## config.mk

```make
export PLATFORM = asap7
export DESIGN_NAME = iram_controller_flat
export DESIGN_NICKNAME = d
export VERILOG_FILES = /design/src/rtl/iram_pkg.sv /design/src/rtl/iram_controller_if.sv /design/src/rtl/iram_controller.sv /design/src/flat_wrapper.sv
export SDC_FILE = /design/constraint.sdc
export NUM_CORES = 1
export LEC_CHECK = 0
export ABC_AREA = 0
export ABC_CLOCK_PERIOD_IN_PS = 569
export BUFFER_PORTS_ARGS = -buffer_cell BUFx3_ASAP7_75t_R
export CORE_AREA = 1.2 1.2 12.4 13.7
export CORNER = TC
export DETAILED_ROUTE_END_ITERATION = 8
export DIE_AREA = 0 0 13.6 14.9
export PLACE_DENSITY = 0.79
export SLEW_MARGIN = 20
export SYNTH_ARGS = -nofsm -noshare
export SYNTH_HDL_FRONTEND = slang
export SYNTH_SLANG_ARGS = --single-unit
export TNS_END_PERCENT = 1
```

## constraint.sdc

```tcl
# times in ps, capacitances in fF
create_clock -name clk -period 569 [get_ports clk]
set_input_delay 56.9 -clock clk [delete_from_list [all_inputs] [get_ports clk]]
set_output_delay 56.9 -clock clk [all_outputs]
set_load 5 [all_outputs]
```

## src/rtl/iram_pkg.sv

```systemverilog
// rtl/iram_pkg.sv - shared constants, state enum and helpers for the instruction refill responder
package iram_pkg;

  localparam int PC_SIZE_DEF    = 32;
  localparam int WORD_W_DEF     = 32;
  localparam int LINE_WORDS_DEF = 4;

  function automatic int line_ofs_w(input int line_words);
    return $clog2(line_words);
  endfunction

  localparam int LINE_OFS_W = line_ofs_w(LINE_WORDS_DEF);

  typedef enum logic [2:0] {
    IDLE,
    REQ,
    WAIT,
    DRAIN,
    DONE
  } iram_state_t;

endpackage

```

## src/rtl/iram_controller_if.sv

```systemverilog
// rtl/iram_controller_if.sv - core refill port plus single-outstanding instruction memory port
interface iram_controller_if
  import iram_pkg::*;
#(
  parameter int PC_SIZE = PC_SIZE_DEF,
  parameter int WORD_W  = WORD_W_DEF
);
  logic [PC_SIZE-1:0] iram_address;
  logic               i_miss;
  logic [WORD_W-1:0]  imem_word;
  logic               word_ready;
  logic               mem_req;
  logic [PC_SIZE-1:0] mem_addr;
  logic               mem_rvalid;
  logic [WORD_W-1:0]  mem_rdata;
  logic               busy;

  modport slave (
    input  iram_address, i_miss, mem_rvalid, mem_rdata,
    output imem_word, word_ready, mem_req, mem_addr, busy
  );

  modport master (
    output iram_address, i_miss, mem_rvalid, mem_rdata,
    input  imem_word, word_ready, mem_req, mem_addr, busy
  );
endinterface

```

## src/rtl/iram_controller.sv

```systemverilog
// rtl/iram_controller.sv - critical-word-first cache line refill with wrap-around, one read in flight
module iram_controller
  import iram_pkg::*;
#(
  parameter int PC_SIZE    = PC_SIZE_DEF,
  parameter int WORD_W     = WORD_W_DEF,
  parameter int LINE_WORDS = LINE_WORDS_DEF
) (
  input  logic             clk,
  input  logic             rst,
  iram_controller_if.slave bus
);

  localparam int OFS_W = line_ofs_w(LINE_WORDS);
  localparam int OFS   = OFS_W + 2;
  localparam logic [PC_SIZE-1:0] LINE_MASK = ~{{(PC_SIZE-OFS){1'b0}}, {OFS{1'b1}}};
  localparam logic [OFS_W:0]     CNT_FULL  = (OFS_W+1)'(LINE_WORDS);

  iram_state_t        state;
  logic [PC_SIZE-1:0] base_q;
  logic [OFS_W-1:0]   start_q;
  logic [OFS_W-1:0]   next_ofs;
  logic [OFS_W:0]     count_q;
  logic [OFS_W:0]     cnt_inc;
  logic               outstanding;
  logic               rvalid_ok;
  logic [WORD_W-1:0]  rdata;

  assign rdata = bus.mem_rdata;

  // Offset arithmetic is done in OFS_W bits so it wraps inside the line and never carries into base.
  always_comb begin
    cnt_inc   = count_q + (OFS_W+1)'(1);
    next_ofs  = start_q + cnt_inc[OFS_W-1:0];
    rvalid_ok = bus.mem_rvalid && outstanding;
  end

  always_ff @(posedge clk or posedge rst) begin
    if (rst) begin
      state          <= IDLE;
      base_q         <= '0;
      start_q        <= '0;
      count_q        <= '0;
      outstanding    <= 1'b0;
      bus.imem_word  <= '0;
      bus.word_ready <= 1'b0;
      bus.mem_req    <= 1'b0;
      bus.mem_addr   <= '0;
      bus.busy       <= 1'b0;
    end else begin
      bus.word_ready <= 1'b0;
      bus.mem_req    <= 1'b0;
      case (state)
        IDLE: begin
          if (bus.i_miss) begin
            base_q      <= bus.iram_address & LINE_MASK;
            start_q     <= bus.iram_address[OFS-1:2];
            count_q     <= '0;
            bus.mem_req <= 1'b1;
            bus.mem_addr <= {bus.iram_address[PC_SIZE-1:2], 2'b00};
            outstanding <= 1'b1;
            bus.busy    <= 1'b1;
            state       <= REQ;
          end
        end
        // mem_req is visible during REQ, so the read is already in flight here.
        REQ: begin
          if (!bus.i_miss) begin
            state    <= outstanding ? DRAIN : IDLE;
            bus.busy <= outstanding;
          end else begin
            state <= WAIT;
          end
        end
        WAIT: begin
          if (!bus.i_miss) begin
            if (rvalid_ok || !outstanding) begin
              outstanding <= 1'b0;
              state       <= IDLE;
              bus.busy    <= 1'b0;
            end else begin
              state <= DRAIN;
            end
          end else if (rvalid_ok) begin
            bus.imem_word  <= rdata;
            bus.word_ready <= 1'b1;
            count_q        <= cnt_inc;
            if (cnt_inc == CNT_FULL) begin
              outstanding <= 1'b0;
              state       <= DONE;
            end else begin
              bus.mem_req  <= 1'b1;
              bus.mem_addr <= base_q | {{(PC_SIZE-OFS){1'b0}}, next_ofs, 2'b00};
              outstanding  <= 1'b1;
              state        <= REQ;
            end
          end
        end
        DRAIN: begin
          if (rvalid_ok || !outstanding) begin
            outstanding <= 1'b0;
            state       <= IDLE;
            bus.busy    <= 1'b0;
          end
        end
        DONE: begin
          if (!bus.i_miss) begin
            state    <= IDLE;
            bus.busy <= 1'b0;
          end
        end
        default: begin
          outstanding <= 1'b0;
          state       <= IDLE;
          bus.busy    <= 1'b0;
        end
      endcase
    end
  end

endmodule

```

## src/flat_wrapper.sv

```systemverilog
// flat-port wrapper written by rule: the top's interface ports become plain ports
module iram_controller_flat import iram_pkg::*;
#(
  parameter int PC_SIZE    = PC_SIZE_DEF,
  parameter int WORD_W     = WORD_W_DEF,
  parameter int LINE_WORDS = LINE_WORDS_DEF
)
  (clk, rst, bus_iram_address, bus_i_miss, bus_mem_rvalid, bus_mem_rdata, bus_imem_word, bus_word_ready, bus_mem_req, bus_mem_addr, bus_busy);
  iram_controller_if #(.PC_SIZE(PC_SIZE), .WORD_W(WORD_W)) bus_i ();
  input  logic clk;
  input  logic rst;
  input wire logic [$bits(bus_i.iram_address)-1:0] bus_iram_address;
  input wire logic [$bits(bus_i.i_miss)-1:0] bus_i_miss;
  input wire logic [$bits(bus_i.mem_rvalid)-1:0] bus_mem_rvalid;
  input wire logic [$bits(bus_i.mem_rdata)-1:0] bus_mem_rdata;
  output wire logic [$bits(bus_i.imem_word)-1:0] bus_imem_word;
  output wire logic [$bits(bus_i.word_ready)-1:0] bus_word_ready;
  output wire logic [$bits(bus_i.mem_req)-1:0] bus_mem_req;
  output wire logic [$bits(bus_i.mem_addr)-1:0] bus_mem_addr;
  output wire logic [$bits(bus_i.busy)-1:0] bus_busy;
  assign bus_i.iram_address = bus_iram_address;
  assign bus_i.i_miss = bus_i_miss;
  assign bus_i.mem_rvalid = bus_mem_rvalid;
  assign bus_i.mem_rdata = bus_mem_rdata;
  assign bus_imem_word = bus_i.imem_word;
  assign bus_word_ready = bus_i.word_ready;
  assign bus_mem_req = bus_i.mem_req;
  assign bus_mem_addr = bus_i.mem_addr;
  assign bus_busy = bus_i.busy;
  iram_controller #(.PC_SIZE(PC_SIZE), .WORD_W(WORD_W), .LINE_WORDS(LINE_WORDS)) u_core (.clk(clk), .rst(rst), .bus(bus_i));
endmodule
```

## asap7_excerpts/config.mk

```make
# Excerpt of asap7/config.mk
# The design's config.mk overrides what is set with ?=.
export DONT_USE_CELLS          = *x1p*_ASAP7* *xp*_ASAP7*
export DONT_USE_CELLS          += SDF* ICG*
export IO_PLACER_H             ?= M4
export IO_PLACER_V             ?= M5
export MIN_ROUTING_LAYER       ?= M2
export MIN_CLK_ROUTING_LAYER   ?= M4
export MAX_ROUTING_LAYER       ?= M7
```

## asap7_excerpts/tech.lef

```lef
# Excerpt of asap7/lef/asap7_tech_1x_201209.lef
LAYER M2
  TYPE ROUTING ;
  DIRECTION HORIZONTAL ;
  WIDTH 0.018 ;
  PITCH 0.045 0.036 ;
END M2
LAYER M3
  TYPE ROUTING ;
  DIRECTION VERTICAL ;
  PITCH 0.036 ;
  WIDTH 0.018 ;
END M3
LAYER M4
  TYPE ROUTING ;
  DIRECTION HORIZONTAL ;
  PITCH 0.048 ;
  WIDTH 0.024 ;
END M4
LAYER M5
  TYPE ROUTING ;
  DIRECTION VERTICAL ;
  PITCH 0.048 ;
  WIDTH 0.024 ;
END M5
LAYER M6
  TYPE ROUTING ;
  DIRECTION HORIZONTAL ;
  PITCH 0.064 ;
  WIDTH 0.032 ;
END M6
LAYER M7
  TYPE ROUTING ;
  DIRECTION VERTICAL ;
  PITCH 0.064 ;
  WIDTH 0.032 ;
  TYPE ROUTING ;
  DIRECTION VERTICAL ;
END M7
# Excerpt of asap7/lef/asap7sc7p5t_28_R_1x_220121a.lef
SITE asap7sc7p5t
  CLASS CORE ;
  SIZE 0.054 BY 0.270 ;
END asap7sc7p5t
```

## asap7_excerpts/setRC.tcl

```tcl
# Excerpt of asap7/setRC.tcl
# kohm/um and fF/um, for estimates until the routed wires are extracted.
set_layer_rc -layer M2 -resistance 4.62311E-02 -capacitance 1.84542E-01
set_layer_rc -layer M3 -resistance 3.63251E-02 -capacitance 1.53955E-01
set_layer_rc -layer M4 -resistance 2.03083E-02 -capacitance 1.89434E-01
set_layer_rc -layer M5 -resistance 1.93005E-02 -capacitance 1.71593E-01
set_layer_rc -layer M6 -resistance 1.18619E-02 -capacitance 1.76146E-01
set_layer_rc -layer M7 -resistance 1.25311E-02 -capacitance 1.47030E-01
set_wire_rc -signal -resistance 3.23151E-02 -capacitance 1.73323E-01
set_wire_rc -clock -resistance 5.13971E-02 -capacitance 1.44549E-01
```

## asap7_excerpts/cells.lib

```liberty
/* Parts of the Liberty data used for synthesis and timing (excerpt, values as in the source).
   Cells: for some kinds of gate, the type with the most instances after synthesis (run 1). Some
   cells of the worst setup path after layout (run 1) are included. Some of that path's arcs have
   their delay table, with only the index points near the path's slews and loads. Where several
   tables fit an arc's edges, the slowest sets its delay; tables that set no delay on this path are
   left out. The other tables are samples, cut to their first index points. Units and nominal
   conditions, the same in each file, are given once. Everything else is left out. */
/* asap7/lib/NLDM/asap7sc7p5t_AO_RVT_TT_nldm_211120.lib.gz */
library (asap7sc7p5t_AO_RVT_TT_nldm_211120) {
  delay_model : table_lookup;
  capacitive_load_unit (1,ff);
  leakage_power_unit : "1pW";
  time_unit : "1ps";
  voltage_unit : "1V";
  input_threshold_pct_fall : 50;
  input_threshold_pct_rise : 50;
  nom_temperature : 25;
  nom_voltage : 0.7;
  output_threshold_pct_fall : 50;
  output_threshold_pct_rise : 50;
  slew_lower_threshold_pct_fall : 10;
  slew_lower_threshold_pct_rise : 10;
  slew_upper_threshold_pct_fall : 90;
  slew_upper_threshold_pct_rise : 90;
  operating_conditions (PVT_0P7V_25C) {
    process : 1;
    temperature : 25;
    voltage : 0.7;
  }
  lu_table_template (delay_template_7x7_x1) {
    variable_1 : input_net_transition;
    variable_2 : total_output_net_capacitance;
  }
  cell (AOI21x1_ASAP7_75t_R) {
    area : 0.11664;
    pin (Y) {
      direction : output;
      function : "(!A1 * !B) + (!A2 * !B)";
      timing () {
        related_pin : "B";
        timing_sense : negative_unate;
        timing_type : combinational;
        when : "(A1 * !A2)";
        cell_rise (delay_template_7x7_x1) {
          index_1 ("5, 10, 20");
          index_2 ("0.72, 1.44");
          values ( \
            "10.2761, 13.1697", \
            "11.7541, 14.7002", \
            "14.8806, 17.9231" \
          );
        }
      }
    }
    pin (A1) {
      direction : input;
      capacitance : 1.11252;
      rise_capacitance : 1.09883;
      fall_capacitance : 1.11252;
    }
    pin (A2) {
      direction : input;
      capacitance : 0.963289;
      rise_capacitance : 0.963289;
      fall_capacitance : 0.962465;
    }
    pin (B) {
      direction : input;
      capacitance : 1.13437;
      rise_capacitance : 1.13437;
      fall_capacitance : 1.1324;
    }
  }
}
/* asap7/lib/NLDM/asap7sc7p5t_INVBUF_RVT_TT_nldm_220122.lib.gz */
library (asap7sc7p5t_INVBUF_RVT_TT_nldm_211120) {
  lu_table_template (delay_template_7x7_x1) {
    variable_1 : input_net_transition;
    variable_2 : total_output_net_capacitance;
  }
  cell (INVx1_ASAP7_75t_R) {
    area : 0.04374;
    leakage_power () {
      value : 51.1588;
    }
    pin (Y) {
      direction : output;
      function : "!A";
    }
    pin (A) {
      direction : input;
      capacitance : 0.619928;
      rise_capacitance : 0.619928;
      fall_capacitance : 0.619647;
    }
  }
  cell (INVx3_ASAP7_75t_R) {
    area : 0.0729;
    pin (Y) {
      direction : output;
      function : "!A";
      timing () {
        related_pin : "A";
        timing_sense : negative_unate;
        timing_type : combinational;
        cell_fall (delay_template_7x7_x1) {
          index_1 ("80, 160, 320");
          index_2 ("5.76, 11.52, 23.04");
          values ( \
            "26.7309, 38.0251, 54.6368", \
            "35.4328, 51.2369, 74.2073", \
            "46.311, 68.1924, 99.9926" \
          );
        }
      }
    }
    pin (A) {
      direction : input;
      capacitance : 1.76686;
      rise_capacitance : 1.76574;
      fall_capacitance : 1.76686;
    }
  }
}
/* asap7/lib/NLDM/asap7sc7p5t_OA_RVT_TT_nldm_211120.lib.gz */
library (asap7sc7p5t_OA_RVT_TT_nldm_211120) {
  lu_table_template (delay_template_7x7_x1) {
    variable_1 : input_net_transition;
    variable_2 : total_output_net_capacitance;
  }
  power_lut_template (power_template_7x7_x1) {
    variable_1 : input_transition_time;
    variable_2 : total_output_net_capacitance;
  }
  cell (OA21x2_ASAP7_75t_R) {
    area : 0.10206;
    leakage_power () {
      value : 177.822;
    }
    pin (Y) {
      direction : output;
      function : "(A1 * B) + (A2 * B)";
      timing () {
        related_pin : "A1";
        timing_sense : positive_unate;
        timing_type : combinational;
        cell_rise (delay_template_7x7_x1) {
          index_1 ("10, 20");
          index_2 ("23.04, 46.08, 92.16");
          values ( \
            "67.3865, 113.053, 204.213", \
            "70.6087, 116.278, 207.46" \
          );
        }
      }
      internal_power () {
        related_pin : "B";
        when : "(!A1 * A2)";
        rise_power (power_template_7x7_x1) {
          index_1 ("5, 10, 20");
          index_2 ("1.44, 2.88");
          values ( \
            "0.171632, 0.179926", \
            "0.167973, 0.176017", \
            "0.163838, 0.167562" \
          );
        }
      }
    }
    pin (A1) {
      direction : input;
      capacitance : 0.554684;
      rise_capacitance : 0.547145;
      fall_capacitance : 0.554684;
    }
    pin (A2) {
      direction : input;
      capacitance : 0.584891;
      rise_capacitance : 0.583924;
      fall_capacitance : 0.584891;
    }
    pin (B) {
      direction : input;
      capacitance : 0.572654;
      rise_capacitance : 0.572654;
      fall_capacitance : 0.565111;
    }
  }
}
/* asap7/lib/NLDM/asap7sc7p5t_SEQ_RVT_TT_nldm_220123.lib */
library (asap7sc7p5t_SEQ_RVT_TT_nldm_220123) {
  lu_table_template (delay_template_7x7) {
    variable_1 : input_net_transition;
    variable_2 : total_output_net_capacitance;
  }
  power_lut_template (passive_power_template_7x1) {
    variable_1 : input_transition_time;
  }
  cell (DFFASRHQNx1_ASAP7_75t_R) {
    area : 0.37908;
    leakage_power () {
      value : 288.555;
    }
    pin (QN) {
      direction : output;
      function : "IQN";
      timing () {
        related_pin : "CLK";
        timing_sense : non_unate;
        timing_type : rising_edge;
        cell_fall (delay_template_7x7) {
          index_1 ("10, 20, 40");
          index_2 ("5.76, 11.52");
          values ( \
            "82.3745, 103.994", \
            "85.7377, 107.359", \
            "91.4094, 113.046" \
          );
        }
      }
    }
    pin (CLK) {
      direction : input;
      capacitance : 0.462899;
      rise_capacitance : 0.462899;
      fall_capacitance : 0.461096;
      internal_power () {
        when : "(!D * !RESETN * !SETN * !QN)";
        rise_power (passive_power_template_7x1) {
          index_1 ("5, 10, 20");
          values ( \
            "0.267014, 0.264108, 0.259228" \
          );
        }
      }
    }
    pin (D) {
      direction : input;
      capacitance : 0.561679;
      rise_capacitance : 0.561679;
      fall_capacitance : 0.558755;
    }
    pin (RESETN) {
      direction : input;
      capacitance : 0.73979;
      rise_capacitance : 0.73979;
      fall_capacitance : 0.737324;
    }
    pin (SETN) {
      direction : input;
      capacitance : 1.07945;
      rise_capacitance : 1.07724;
      fall_capacitance : 1.07945;
    }
    ff (IQN,IQNN) {
      clear : "!SETN";
      clocked_on : "CLK";
      next_state : "!D";
      preset : "!RESETN";
    }
  }
}
/* asap7/lib/NLDM/asap7sc7p5t_SIMPLE_RVT_TT_nldm_211120.lib.gz */
library (asap7sc7p5t_SIMPLE_RVT_TT_nldm_211120) {
  lu_table_template (delay_template_7x7_x1) {
    variable_1 : input_net_transition;
    variable_2 : total_output_net_capacitance;
  }
  cell (NAND2x1_ASAP7_75t_R) {
    area : 0.08748;
    leakage_power () {
      value : 91.2355;
    }
    pin (Y) {
      direction : output;
      function : "(!A) + (!B)";
      timing () {
        related_pin : "A";
        timing_sense : negative_unate;
        timing_type : combinational;
        cell_rise (delay_template_7x7_x1) {
          index_1 ("80, 160");
          index_2 ("1.44, 2.88");
          values ( \
            "34.8475, 43.9521", \
            "48.1528, 60.5689" \
          );
        }
      }
    }
    pin (A) {
      direction : input;
      capacitance : 0.990183;
      rise_capacitance : 0.990183;
      fall_capacitance : 0.953971;
    }
    pin (B) {
      direction : input;
      capacitance : 0.990331;
      rise_capacitance : 0.988843;
      fall_capacitance : 0.990331;
    }
  }
  cell (OR2x2_ASAP7_75t_R) {
    area : 0.08748;
    leakage_power () {
      value : 150.186;
    }
    pin (Y) {
      direction : output;
      function : "(A) + (B)";
    }
    pin (A) {
      direction : input;
      capacitance : 0.506717;
      rise_capacitance : 0.495458;
      fall_capacitance : 0.506717;
    }
    pin (B) {
      direction : input;
      capacitance : 0.520764;
      rise_capacitance : 0.520764;
      fall_capacitance : 0.519559;
    }
  }
}
```

# Yosys cells after proc, flatten, opt, wreduce, memory -nomap -nowiden
# Index checks and enable logic that the tools add are counted.
op_classes:
  add_sub_neg: 2
  mul: 0
  div: 0
  magnitude_cmp: 0
  eq_ne: 14
  shifts: 0
  n_mux: 37
  n_bitwise: 2
  reduce_logical: 13
op_table:
  columns: ["cell", "n"]
  rows:
  - ["$mux 32", 4]
  - ["$pmux 32 s2", 1]
  - ["$or 32x4->32", 1]
  - ["$mux 3", 10]
  - ["$mux 1", 15]
  - ["$pmux 3 s5", 1]
  - ["$ne 2x2->1 const B", 6]
  - ["$reduce_and 4->1", 3]
  - ["$eq 3x2->1 const B", 2]
  - ["$eq 3x3->1 const B", 2]
  - ["$pmux 3 s2", 1]
  - ["$reduce_and 3->1", 2]
  - ["$pmux 1 s5", 1]
  - ["$reduce_and 5->1", 1]
  - ["$mux 2", 2]
  - ["$ne 2x1->1 const B", 2]
  - ["$pmux 1 s4", 1]
  - ["$add 3x1->3 const B", 1]
  - ["$eq 3x1->1 const B", 1]
  - ["$logic_not 3->1", 1]
  - ["$ne 3x2->1 const B", 1]
  - ["$add 2x2->2", 1]
  - ["$pmux 1 s2", 1]
  - ["$reduce_and 2->1", 1]
  - ["6 further kinds", 6]
word_totals:
  register_bits: 104
  latchBits: 0
  mem_bits_rw: 0
  rom_bits: 0
  input_bits: 68
  out_inout_bits: 67
  memories: 0

# Logic depth before layout (Yosys ltp)
# Gate-level depths: netlist (run 1).
logic_depth:
  depth_word: 7
  ltp_mapped: 8
  mapped_depth_nobuf: 6

# Least setup slack after synthesis (run 1)
# Ideal clock, no wire load.
synth_path:
  path_kind: "register to register"
  from: "register u_core.state[2]"
  to: "register u_core.bus.mem_addr[29] (netlist name)"
  arrival_ps: 246.0
  path_slack_ps: 304.2
  path_stages_with_launch: 8
  synth_period_minus_slack_ps: 264.8
  path_cell_list: "DFFASRHQNx1 INVx1 OR5x1 OA21x2 INVx3 BUFx4f OA211x2 AO21x2"
synth_between:
  elab_chain_cells: 3
synth_lines:
  columns: ["element", "line_no", "source"]
  rows:
  - ["start, declared", "iram_controller.sv:19", "iram_state_t state;"]
  - ["start signal, assigned", "iram_controller.sv:69", "state <= outstanding ? DRAIN : IDLE;"]
  - ["$eq 3x2->1 / $logic_not 3->1 (equally long branches)", "iram_controller.sv:53", "case (state)"]
  - ["$ne 2x2->1 (no source line) (tied with other cells)", null, null]
  - ["$reduce_and 5->1 (no source line)", null, null]
# Several ways; a longest one is shown, not always the timed one.
# A chain may end at the register's enable or synchronous reset.

# Worst setup path after layout (run 1)
layout_path:
  from: "register u_core.state[0]"
  to: "register u_core.bus.mem_addr[2] (netlist name)"
layout_between:
  elab_chain_cells: 3
layout_lines:
  columns: ["element", "line_no"]
  rows:
  - ["$eq 3x2->1 / $logic_not 3->1 (equally long branches)", "iram_controller.sv:53"]
  - ["$ne 2x2->1 (no source line) (tied with other cells)", null]
  - ["$reduce_and 5->1 (no source line)", null]
# Several ways; a longest one is shown, not always the timed one.

# Cells and area after synthesis (run 1), for the excerpt's cell types
synth_cell_usage:
  columns: ["cell", "n", "total_area_um2"]
  rows:
  - ["DFFASRHQNx1", 102, 38.666]
  - ["INVx1", 75, 3.280]
  - ["OA21x2", 69, 7.042]
  - ["NAND2x1", 64, 5.599]
  - ["OR2x2", 33, 2.887]
  - ["AOI21x1", 2, 0.233]
  - ["INVx3", 2, 0.146]
  - ["types not in the excerpt (24)", 137, 13.836]
  - ["all cells", 484, 71.690]

# Worst setup path after layout (run 1), arc by arc
# Extracted parasitics: loads include the wires, and delays are computed at the effective capacitance, not at the whole load.
layout_path_start:
  path_kind: "register to register"
  launch_clock_arrival_ps: 64.3
layout_path_arcs:
  columns: ["cell", "pins", "edges", "wire_delay_in_ps", "input_slew_ps", "fanout", "load_fF", "cell_delay_ps", "t_out_ps"]
  rows:
  - ["DFFASRHQNx1", "CLK to QN", "rise to fall", 0.0, 26.2, 15, 10.86, 106.0, 170.3]
  - ["NAND2x1", "A to Y", "fall to rise", 1.1, 93.7, 3, 2.25, 42.5, 213.9]
  - ["OR5x1", "E to Y", "rise to rise", 0.1, 45.3, 2, 1.52, 35.4, 249.4]
  - ["OA21x2", "A1 to Y", "rise to rise", 0.2, 18.8, 31, 26.51, 72.2, 321.8]
  - ["INVx3", "A to Y", "rise to fall", 11.0, 134.7, 31, 19.13, 57.5, 390.3]
  - ["OA211x2", "B to Y", "fall to fall", 7.2, 85.1, 1, 1.18, 62.2, 459.8]
  - ["AOI21x1", "B to Y", "fall to rise", 0.1, 16.2, 1, 0.76, 13.8, 473.7]
layout_path_end:
  arrival_ps: 473.8
  t_required_ps: 613.7
  path_slack_ps: 140.0

==> impl_metrics.json, run 1 <==
{
  "status": "complete, no violations",
  "cts_tree": "done",
  "synth-seq-cells": 102,
  "grt_max_degree": 73,
  "die_y_um": 14.9,
  "die_w_um": 13.6,
  "ys_types": 31,
  "crit_type": "reg2reg",
  "netlist_area_um2": 71.7,
  "rsz0062_at_grt": "false",
  "finalSetupViolations": 0,
  "worstMarginPinSlew_ps": 238,
  "cts_max_path_buffers": 2,
  "ctsResizeCount": 0,
  "portBuffers": 130,
  "cp_slowest_cell": "DFFASRHQNx1",
  "layout_common_cells": "BUFx3 (134), DFFASRHQNx1 (102), TIEHIx1 (102)",
  "hp-class": "in2async",
  "fmax_mhz": 2330,
  "grt_overflow": 0,
  "worstPathCellList": "NAND2x1 -> OR5x1 -> OA21x2 -> INVx3 -> OA211x2 -> AOI21x1",
  "io_pins": 135,
  "maxSlewViolCount": 0,
  "grt_pass1_wl_mm": 2.41,
  "period_needed_ps": 429,
  "via_per_inst": 6.51,
  "die_area_um2": 203,
  "drc": 0,
  "diodes": 0,
  "core_area_um2": 135,
  "htreeDepth": 3,
  "nets": 769,
  "place_area_um2": 87.8,
  "cp-start-kind": "flop",
  "ir_worst_vdd_uv": 6070,
  "cp-endpoint": "u_core.bus.mem_addr[2]$_DFFE_PP0P_",
  "syn_inst": 484,
  "path_clk_slew_ps": 27,
  "numCtsBuffers": 9,
  "critPathMaxStageDelay_ps": 106,
  "tns_ps": 0,
  "crit_fanout": 31,
  "syn_avg_cell_area_um2": 0.148,
  "drt_wl_total_mm": 1.48,
  "hold_violations": 0,
  "grt_usage_pct": 9.10,
  "leakagePower_nw": 63.9,
  "holdBufCountCts": 0,
  "cts_sinks": 102,
  "critPathRequiredTime_ps": 614,
  "yosys_warnings": 1,
  "vias": 5171,
  "design_area_um2": 89.9,
  "synth_seq_area_share_pct": 53.9,
  "postCtsSetupRepairBufs": 0,
  "maxCapViolCount": 0,
  "r2r_slack_ps": 140,
  "nFillCells": 737,
  "timing.rr.start": "u_core.state[0]$_DFFE_PP0P_",
  "drtIter0Drc": 138,
  "root_buffer": "BUFx4",
  "grt_pass1_vias": 4945,
  "drive_above_1_share_pct": 46.0,
  "layout_commonest_cell": "BUFx3",
  "hpwl_mm": 1.05,
  "cp.arrival_ps": 474,
  "max_slew_margin_pct": 25.7,
  "post-route-period-util_pct": 75.4,
  "ant_nets": 0,
  "dr.pass1.iters": 6,
  "r2r-end": "u_core.bus.mem_addr[2]$_DFFE_PP0P_",
  "gp_congestion": 0.571,
  "reg2reg_depth": 6,
  "insertion_delay_ps": 64,
  "fp-row-count": 45,
  "worstSetupEndpointType": "flop",
  "initial_utilization_pct": 53.0,
  "finalClockSkew_ps": 3.71,
  "wl_per_cell_um": 1.86,
  "syn_to_final_growth_pct": 25.4,
  "worstSetupStartpoint": "u_core.state[0]$_DFFE_PP0P_",
  "p_per_area_nw_per_um2": 12800
}
==> power breakdown <==
group	switching [mW]	internal, mW
logic	0.331	0.289
registers	0.0600	0.364
clock network	0.0637	0.0405
total	0.455	0.694
==> metrics by stage <==
stage | setup slack (ps) | cells | hold WS [ps] | power (mW) | util [%]
after floorplan | 241 | 586 | 56.0 | 0.911 | -
after global placement | 155 | 777 | 58.2 | 1.04 | 64.9
after detailed placement | 151 | 777 | 61.1 | 1.05 | 64.9
after CTS | 152 | 791 | 8.41 | 1.15 | 66.0
after global routing | 129 | 794 | 1.79 | 1.19 | 66.5
final | 140 | 794 | 6.01 | 1.15 | 66.5
==> area by class of cell <==
type | instances | area, um^2 | share of cell area (%)
Clock inverter | 1 | 0.0875 | 0.0973
Timing Repair Buffer | 137 | 12.4 | 13.8
Inverter | 78 | 3.51 | 3.91
Clock buffer | 13 | 1.31 | 1.46
Multi-Input combinational cell | 269 | 26.7 | 29.7
Tie cell | 104 | 4.55 | 5.06
Tap cell | 90 | 2.62 | 2.92
Sequential cell | 102 | 38.7 | 43.0
==> per-layer routing <==
layer	part of all wire, %	routed length, um	up-vias	track usage [%]
M7	0	0	-	0
M6	0	0	0	0
M5	8.0	118	0	4.97
M4	8.1	120	118	1.90
M3	50	744	357	18.2
M2	34	496	2812	19.6
M1	-	-	1884	-
==> how the worst min path moves through the flow <==
stage | startpoint | to
2_1_floorplan | u_core.bus.mem_addr[2]$_DFFE_PP0P_ | u_core.bus.mem_addr[2]$_DFFE_PP0P_
6_report | rst | u_core.bus.imem_word[5]$_DFFE_PP0P_
4_1_cts | bus_iram_address[15] | u_core.base_q[15]$_DFFE_PP0P_
3_5_place_dp | u_core.bus.mem_addr[2]$_DFFE_PP0P_ | u_core.bus.mem_addr[2]$_DFFE_PP0P_
3_3_place_gp | u_core.bus.mem_addr[2]$_DFFE_PP0P_ | u_core.bus.mem_addr[2]$_DFFE_PP0P_
5_1_grt | rst | u_core.bus.imem_word[5]$_DFFE_PP0P_
==> cells in the mapped netlist <==
master,n,share of area (%)
AND2x2,3,0.37
AND3x1,9,1.1
AND4x1,3,0.43
AO21x1,8,0.98
AO21x2,28,4.0
AO221x1,1,0.20
AO22x1,1,0.18
AO32x1,3,0.49
AOI211x1,1,0.24
AOI21x1,2,0.33
BUFx2,21,2.1
BUFx3,8,0.98
BUFx4f,2,0.33
BUFx6f,2,0.41
DFFASRHQNx1,102,54
INVx1,75,4.6
INVx2,1,0.081
INVx3,2,0.20
NAND2x1,64,7.8
NOR2x1,2,0.24
OA211x2,32,5.2
OA21x2,69,9.8
OA31x2,1,0.31
OAI21x1,1,0.16
OR2x2,33,4.0
OR3x1,3,0.37
OR5x1,2,0.33
TIEHIx1,1,0.061
TIELOx1,1,0.061
XNOR2x2,1,0.22
XOR2x2,2,0.45
==> logic make-up (layout without fill, tap and decap cells) <==
kind of cell	count (synthesis)	in the layout	share of synthesized area (%)
AND/OR/NAND/NOR	119	119	14.7
XOR/XNOR	3	3	0.671
flip-flops	102	102	53.9
other	2	104	0.122
AO/OA/AOI/OAI	147	147	21.9
buffers and inverters	111	229	8.70
==> critical path, delay by kind of cell (launching register included) <==
| kind | cells | cell delay [ps] |
|---|---|---|
| buf+inv | 1 | 58 |
| compound gates | 3 | 148 |
| flops | 1 | 106 |
| simple gates | 2 | 78 |
==> registers in the layout, indices dropped and copies added, names as in the netlist <==
register,flops
u_core.base_q,28
u_core.state,3
u_core.bus.word_ready,1
u_core.bus.imem_word,32
u_core.bus.mem_req,1
u_core.count_q,3
u_core.start_q,2
u_core.bus.mem_addr,30
u_core.bus.busy,1
u_core.outstanding,1
No activity file was read; power rests on OpenSTA's default activity.
==> inputs of run 2 (changes only) <==
--- a/config.mk
+++ b/config.mk
@@ -5,14 +5,14 @@
 export SDC_FILE = /design/constraint.sdc
 export NUM_CORES = 1
 export LEC_CHECK = 0
-export ABC_AREA = 0
-export ABC_CLOCK_PERIOD_IN_PS = 569
+export ABC_AREA = 1
+export ABC_CLOCK_PERIOD_IN_PS = 425
 export BUFFER_PORTS_ARGS = -buffer_cell BUFx3_ASAP7_75t_R
-export CORE_AREA = 1.2 1.2 12.4 13.7
+export CORE_AREA = 1.2 1.2 13.1 14.4
 export CORNER = TC
 export DETAILED_ROUTE_END_ITERATION = 8
-export DIE_AREA = 0 0 13.6 14.9
-export PLACE_DENSITY = 0.79
+export DIE_AREA = 0 0 14.3 15.6
+export PLACE_DENSITY = 0.78
 export SLEW_MARGIN = 20
 export SYNTH_ARGS = -nofsm -noshare
 export SYNTH_HDL_FRONTEND = slang
==> constraint.sdc (replaced) <==
# times in ps, capacitances in fF
create_clock -name clk -period 425 [get_ports clk]
set_input_delay 42.5 -clock clk [delete_from_list [all_inputs] [get_ports clk]]
set_output_delay 42.5 -clock clk [all_outputs]
set_load 5 [all_outputs]
==> run 2 against run 1 <==
  * Combinational power grew 52%
  * Clock power grew 52%
  * Maximum frequency grew 23%
  * Critical path type unchanged
  * Highest routed layer unchanged
==> impl_metrics.json, run 2 <==
{
  "status": "complete, no violations",
  "insertion_delay_ps": 67,
  "top_regs": "u_core.bus.imem_word (32), u_core.bus.mem_addr (30), u_core.base_q (28)",
  "post-route-period-util_pct": 82.3,
  "die_w_um": 14.3,
  "hold_violations": 0,
  "power_frac_seq_pct": 35.0,
  "regMostFlops": "u_core.bus.imem_word",
  "p_int_uw": 928,
  "worstPathCellList": "INVx3 -> NOR2x2 -> AND2x2 -> INVx4 -> NAND2x2 -> BUFx6f -> NOR2x1 -> NOR2x1",
  "netlist_area_um2": 80.2,
  "cp-start-kind": "flop",
  "syn_to_final_growth_pct": 28.7,
  "cp_top_family": "simple AND/OR/NAND/NOR gates",
  "die_area_um2": 223,
  "critPathRequiredTime_ps": 475,
  "critPathMaxStageDelay_ps": 103,
  "hp-class": "in2reg",
  "drt_wl_total_mm": 1.58,
  "cts_sinks": 102,
  "grt_overflow": 0,
  "diodes": 0,
  "synth.area.top_cells": "DFFASRHQNx1 (48%), NOR2x1 (13%), AO21x1 (7.0%)",
  "yosys_warnings": 1,
  "ir_worst_vdd_uv": 3740,
  "grt_pass1_wl_mm": 2.62,
  "maxCapViolCount": 0,
  "synth-seq-cells": 102,
  "power_mw": 1.69,
  "yosys-top-cells-count": "NOR2x1 (120), DFFASRHQNx1 (102), INVx1 (77)",
  "path_clk_slew_ps": 30,
  "drc": 0,
  "hpwl_mm": 1.14,
  "layout_commonest_cell": "BUFx3",
  "leakagePower_nw": 66.9,
  "crit_type": "reg2reg",
  "period_needed_ps": 350,
  "maxSlewViolCount": 0,
  "synth_seq_area_share_pct": 48.2,
  "p_per_area_nw_per_um2": 16400,
  "nets": 914,
  "cts_max_path_buffers": 2,
  "htreeDepth": 3,
  "vias": 5651,
  "combPwrFrac_pct": 55.7,
  "ant_nets": 0,
  "synth_ff_type": "DFFASRHQNx1",
  "ys_types": 26,
  "wirelength_m2_um": 520,
  "synth.largest_area_cell": "DFFASRHQNx1",
  "switching_power_uw": 761,
  "fp-row-count": 48,
  "ys_async_sr_fraction_pct": 100,
  "portBuffers": 130,
  "numCtsBuffers": 9,
  "holdWs_ps": 5.73,
  "via_per_inst": 5.97,
  "finalClockSkew_ps": 4.71,
  "layout_common_cells": "BUFx3 (134), NOR2x1 (120), DFFASRHQNx1 (102), TIEHIx1 (102), INVx1 (76)",
  "utilization_pct": 67.3,
  "finalSetupViolations": 0,
  "gp_congestion": 0.542,
  "crit_fanout": 16,
  "cts_tree": "done",
  "syn_inst": 565,
  "ctsResizeCount": 0,
  "fmax_mhz": 2860,
  "root_buffer": "BUFx4",
  "largest_register_ff_count": 32,
  "drtIter0Drc": 85,
  "route.m4.wl_um": 113,
  "initial_utilization_pct": 52.3,
  "drive_above_1_share_pct": 30.1,
  "synth_top_area_share_pct": 48.2,
  "cp_slowest_cell": "DFFASRHQNx1",
  "tns_ps": 0,
  "dr.pass1.iters": 3,
  "swShare_pct": 45.1,
  "worstSetupEndpointType": "flop",
  "wl_per_cell_um": 1.67,
  "cp.arrival_ps": 400,
  "io_pins": 135,
  "rsz0062_at_grt": "false",
  "syn_avg_cell_area_um2": 0.142,
  "worstSetupStartpoint": "u_core.state[0]$_DFFE_PP0P_",
  "die_y_um": 15.6,
  "m3_wirelength_um": 844,
  "timing.rr.start": "u_core.state[0]$_DFFE_PP0P_",
  "yosysMostFrequentCell": "NOR2x1",
  "hold_path.startpoint": "bus_mem_rdata[19]",
  "p_clk_share_pct": 9.4,
  "max_slew_margin_pct": 34.2,
  "cpMostUsedCell": "NOR2x1",
  "grt_pass1_vias": 5662,
  "path_buf_inv": 3,
  "nFillCells": 776,
  "grt_max_degree": 65,
  "worstMarginPinSlew_ps": 210,
  "core_area_um2": 153,
  "grt_usage_pct": 8.92
}
run 2: changes by cell type in the layout (fill, tap and decap cells not counted), sizes merged, moves of 31 or more:
cell,delta
AOI21,+31
BUF,+64
NOR2,+136
OA21,-67
OA211,-32
OAI21,+42
OR2,-33
run 2: layer usage:
metal	vias to the layer above	share of wire, %	GRT usage (%)
M1	2190	-	-
M2	3031	33	17.6
M3	317	53	19.6
M4	113	7.2	2.45
M5	0	6.5	3.79
M6	0	0	0
M7	-	0	0
run 2: cells by family (layout without fill, tap and decap cells):
logic type / Yosys count / count (layout) / share of synthesized area, %
and+or+nand+nor: 201 / 201 / 24.3
AOI/OAI and AO/OA: 142 / 142 / 18.3
buffers and inverters: 115 / 299 / 8.42
DFF: 102 / 102 / 48.2
xor gates and xnor gates: 3 / 3 / 0.600
other: 2 / 104 / 0.109
run 2: worst register-to-register path: cells and delay by family, from the launching register on:
kind	cells	stage delay (ps)
simple gates	5	134
flops	1	103
buf+inv	3	96
run 2: what timing repair did:
action,in CTS,in global routing
hold buffers,62,0
setup buffers,0,0
endpoints found under the hold margin,62,0
run 2: power groups by stage:
stage | clock, mW | sequential (mW) | combinational [mW]
after CTS | 0.161 | 0.591 | 0.948
after global placement | 0 | 0.597 | 0.923
final | 0.158 | 0.590 | 0.941
after global routing | 0.168 | 0.599 | 0.986
after detailed placement | 0 | 0.601 | 0.934
after floorplan | 0 | 0.583 | 0.751
run 2: through the flow:
step	worst slack, ps	cell area, um^2	cells
floorplan	112	84.6	667
global placement	85.6	97.0	869
detailed placement	83.0	97.0	869
CTS	77.8	103	947
global route	64.7	103	947
finish	75.3	103	947
run 2: layout make-up:
class / instances / area, um^2 / area share (%)
clock buffers: 12 / 1.34 / 1.30
flip-flops and latches: 102 / 38.7 / 37.5
multi-input cells: 346 / 34.7 / 33.6
repair buffers: 202 / 17.1 / 16.6
well taps: 96 / 2.80 / 2.71
tie cells: 104 / 4.55 / 4.41
clock inverters: 4 / 0.365 / 0.353
inverters: 81 / 3.67 / 3.56
run 2: worst paths after layout:
path                                                         to  slack, ps  cells past startpoint
setup / recovery            u_core.bus.mem_addr[28]$_DFFE_PP0P_         75                      8
max in group asynchronous         u_core.base_q[19]$_DFFE_PP0P_        279                      3
hold reg to reg                   u_core.count_q[1]$_DFFE_PP0P_         66                      1
min in group asynchronous   u_core.bus.imem_word[4]$_DFFE_PP0P_          8                      2
hold / removal             u_core.bus.imem_word[19]$_DFFE_PP0P_          6                      3
setup reg to reg            u_core.bus.mem_addr[28]$_DFFE_PP0P_         75                      8
==> inputs of run 3 (changes only) <==
--- a/config.mk
+++ b/config.mk
@@ -6,7 +6,7 @@
 export NUM_CORES = 1
 export LEC_CHECK = 0
 export ABC_AREA = 1
-export ABC_CLOCK_PERIOD_IN_PS = 425
+export ABC_CLOCK_PERIOD_IN_PS = 350
 export BUFFER_PORTS_ARGS = -buffer_cell BUFx3_ASAP7_75t_R
 export CORE_AREA = 1.2 1.2 13.1 14.4
 export CORNER = TC
==> constraint.sdc (replaced) <==
# times in ps, capacitances in fF
create_clock -name clk -period 350 [get_ports clk]
set_input_delay 35 -clock clk [delete_from_list [all_inputs] [get_ports clk]]
set_output_delay 35 -clock clk [all_outputs]
set_load 5 [all_outputs]
==> run 3 against run 2 <==
  * The flow now finishes with violations (hold timing)
  * Combinational power rose by 24%
  * Clock skew is 0.68 ps higher
  * Routed wire length increased by 10%
  * Worst setup slack lost 54 ps
  * Largest cell class unchanged
  * Sequential cell count unchanged
  * Critical path type unchanged
  * Via count is 7.4% higher
  * Global-route usage grew 0.86 points
==> impl_metrics.json, run 3 (synthesis results as in run 2) <==
{
  "drc": 0,
  "diodes": 0,
  "status": "finished with violations",
  "hold_violations": 1,
  "maxSlewViolCount": 0,
  "layout_common_cells": "BUFx3 (136), BUFx2 (126), NOR2x1 (120)",
  "cts_tree": "done",
  "die_area_um2": 223,
  "fin_ws_ps": 21.0,
  "multiInputGateArea_um2": 34.7,
  "layout_commonest_cell": "BUFx3",
  "grt_max_degree": 70,
  "p_per_area_nw_per_um2": 19200,
  "critPathRequiredTime_ps": 402,
  "largest_register_ff_count": 32,
  "r2r-end": "u_core.bus.imem_word[0]$_DFFE_PP0P_",
  "swShare_pct": 45.8,
  "hpwl_mm": 1.17,
  "die_w_um": 14.3,
  "worstMarginPinSlew_ps": 148,
  "core_area_um2": 153,
  "fp-row-count": 48,
  "insertion_delay_ps": 69,
  "wl_per_cell_um": 1.72,
  "numCtsBuffers": 9,
  "initial_utilization_pct": 52.3,
  "fmax_mhz": 3040,
  "worstPathCellList": "INVx2 -> NOR2x1 -> NAND3x1 -> NOR2x2 -> BUFx6f -> NOR2x1 -> AO21x1",
  "grt_util_m4_pct": 2.11,
  "drive_above_1_share_pct": 35.1,
  "nFillCells": 760,
  "power_frac_seq_pct": 34.3,
  "io_pins": 135,
  "holdWs_ps": -0.112,
  "htreeDepth": 3,
  "worstSetupEndpointType": "flop",
  "rsz0062_at_grt": "false",
  "cp.arrival_ps": 381,
  "finalClockSkew_ps": 5.39,
  "maxCapViolCount": 0,
  "violations": "hold timing",
  "vias": 6068,
  "place_ws_ps": 31.5,
  "via_per_inst": 5.99,
  "drtIter0Drc": 62,
  "period_needed_ps": 329,
  "grt.busiest_layer": "M3",
  "reg2reg_depth": 7,
  "grt_pass1_vias": 6025,
  "gp_congestion": 0.539,
  "finalSetupViolations": 0,
  "combPwrFrac_pct": 56.5,
  "path_buf_inv": 2,
  "cp_slowest_cell": "DFFASRHQNx1",
  "leakagePower_nw": 71.5,
  "regMostFlops": "u_core.bus.imem_word",
  "cpMostUsedCell": "NOR2x1",
  "top_regs": "u_core.bus.imem_word (32), u_core.bus.mem_addr (30), u_core.base_q (28)",
  "cp_top_family": "simple AND/OR/NAND/NOR gates",
  "seqCellArea_um2": 38.7,
  "grt_pass1_wl_mm": 2.85,
  "postCtsSetupRepairBufs": 0,
  "cts_sinks": 102,
  "cts_max_path_buffers": 2,
  "drt_wl_total_mm": 1.74,
  "dr.pass1.iters": 4,
  "syn_to_final_growth_pct": 35.0,
  "path_clk_slew_ps": 37,
  "timing.rr.start": "u_core.state[2]$_DFFE_PP0P_",
  "grt_usage_pct": 9.79,
  "ant_nets": 0,
  "portBuffers": 130,
  "switching_power_uw": 950,
  "r2r_slack_ps": 21,
  "p_int_mw": 1.12,
  "max_slew_margin_pct": 53.8,
  "critPathMaxStageDelay_ps": 91,
  "crit_type": "reg2reg",
  "cp-start-kind": "flop",
  "hp-class": "in2async",
  "nets": 980,
  "crit_fanout": 69,
  "die_y_um": 15.6,
  "grt_overflow": 0,
  "root_buffer": "BUFx4",
  "gr-usage-m3_pct": 21.6,
  "post-route-period-util_pct": 94.0,
  "use_m2_pct": 19.3,
  "ir_worst_vdd_uv": 4650,
  "tns_ps": 0,
  "p_clk_share_pct": 9.2
}
## run 3: cell count changes in the layout (fill, tap and decap cells not counted), sizes merged
cell | previous run | this run
BUF | 214 | 277
CKINVDC | 0 | 1
INV | 85 | 87
## run 3: layout make-up
type / instances / share of cell area, %
sequential: 102 / 35.7
tap: 96 / 2.59
inverter: 81 / 3.40
clock buffer: 9 / 0.849
tie: 104 / 4.20
timing repair buffer: 268 / 20.3
multi-input combinational: 346 / 32.0
clock inverter: 7 / 0.849
## run 3: worst reg2reg max path, stage by stage (launching register included)
cell and delay (ps):
DFFASRHQNx1 91, INVx2 33, NOR2x1 24, NAND3x1 33
NOR2x2 15, BUFx6f 36, NOR2x1 58, AO21x1 22
## run 3: metrics by stage
stage,utilization [%],power [mW],area (um^2),cells
floorplan,-,1.62,84.6,667
global placement,63.4,1.85,97.2,871
detailed placement,63.4,1.87,97.2,871
CTS,70.6,2.08,108,1012
global route,70.6,2.15,108,1013
finish,70.6,2.07,108,1013
## run 3: layer usage
metal | vias up | part of all wire, % | routed length [um]
M1 | 2322 | - | -
M2 | 3277 | 32 | 553
M3 | 352 | 55 | 952
M4 | 117 | 6.9 | 120
M5 | 0 | 6.6 | 114
M6 | 0 | 0 | 0
M7 | - | 0 | 0
## run 3: how the worst max path moves through the flow
stage                                      from                                   to  slack (ps)  depth (start not counted)
finish              u_core.state[2]$_DFFE_PP0P_  u_core.bus.imem_word[0]$_DFFE_PP0P_          21                          7
global route        u_core.state[2]$_DFFE_PP0P_  u_core.bus.imem_word[0]$_DFFE_PP0P_          12                          7
CTS                 u_core.state[1]$_DFFE_PP0P_  u_core.bus.mem_addr[16]$_DFFE_PP0P_          28                          8
detailed placement  u_core.state[1]$_DFFE_PP0P_  u_core.bus.mem_addr[16]$_DFFE_PP0P_          31                          8
global placement    u_core.state[1]$_DFFE_PP0P_  u_core.bus.mem_addr[12]$_DFFE_PP0P_          38                          8
floorplan                                   rst        u_core.base_q[10]$_DFFE_PP0P_          44                          1
## run 3: power groups by stage
stage / Clock [mW] / Sequential (mW) / Combinational, mW
after global routing: 0.202 / 0.722 / 1.22
after CTS: 0.192 / 0.712 / 1.17
final: 0.190 / 0.712 / 1.17
after global placement: 0 / 0.719 / 1.13
after floorplan: 0 / 0.707 / 0.912
after detailed placement: 0 / 0.724 / 1.15
## run 3: repair_timing
item | CTS | global route
hold buffers | 125 | 1
resized for setup | 0 | 0
endpoints found under the hold margin | 109 | 1
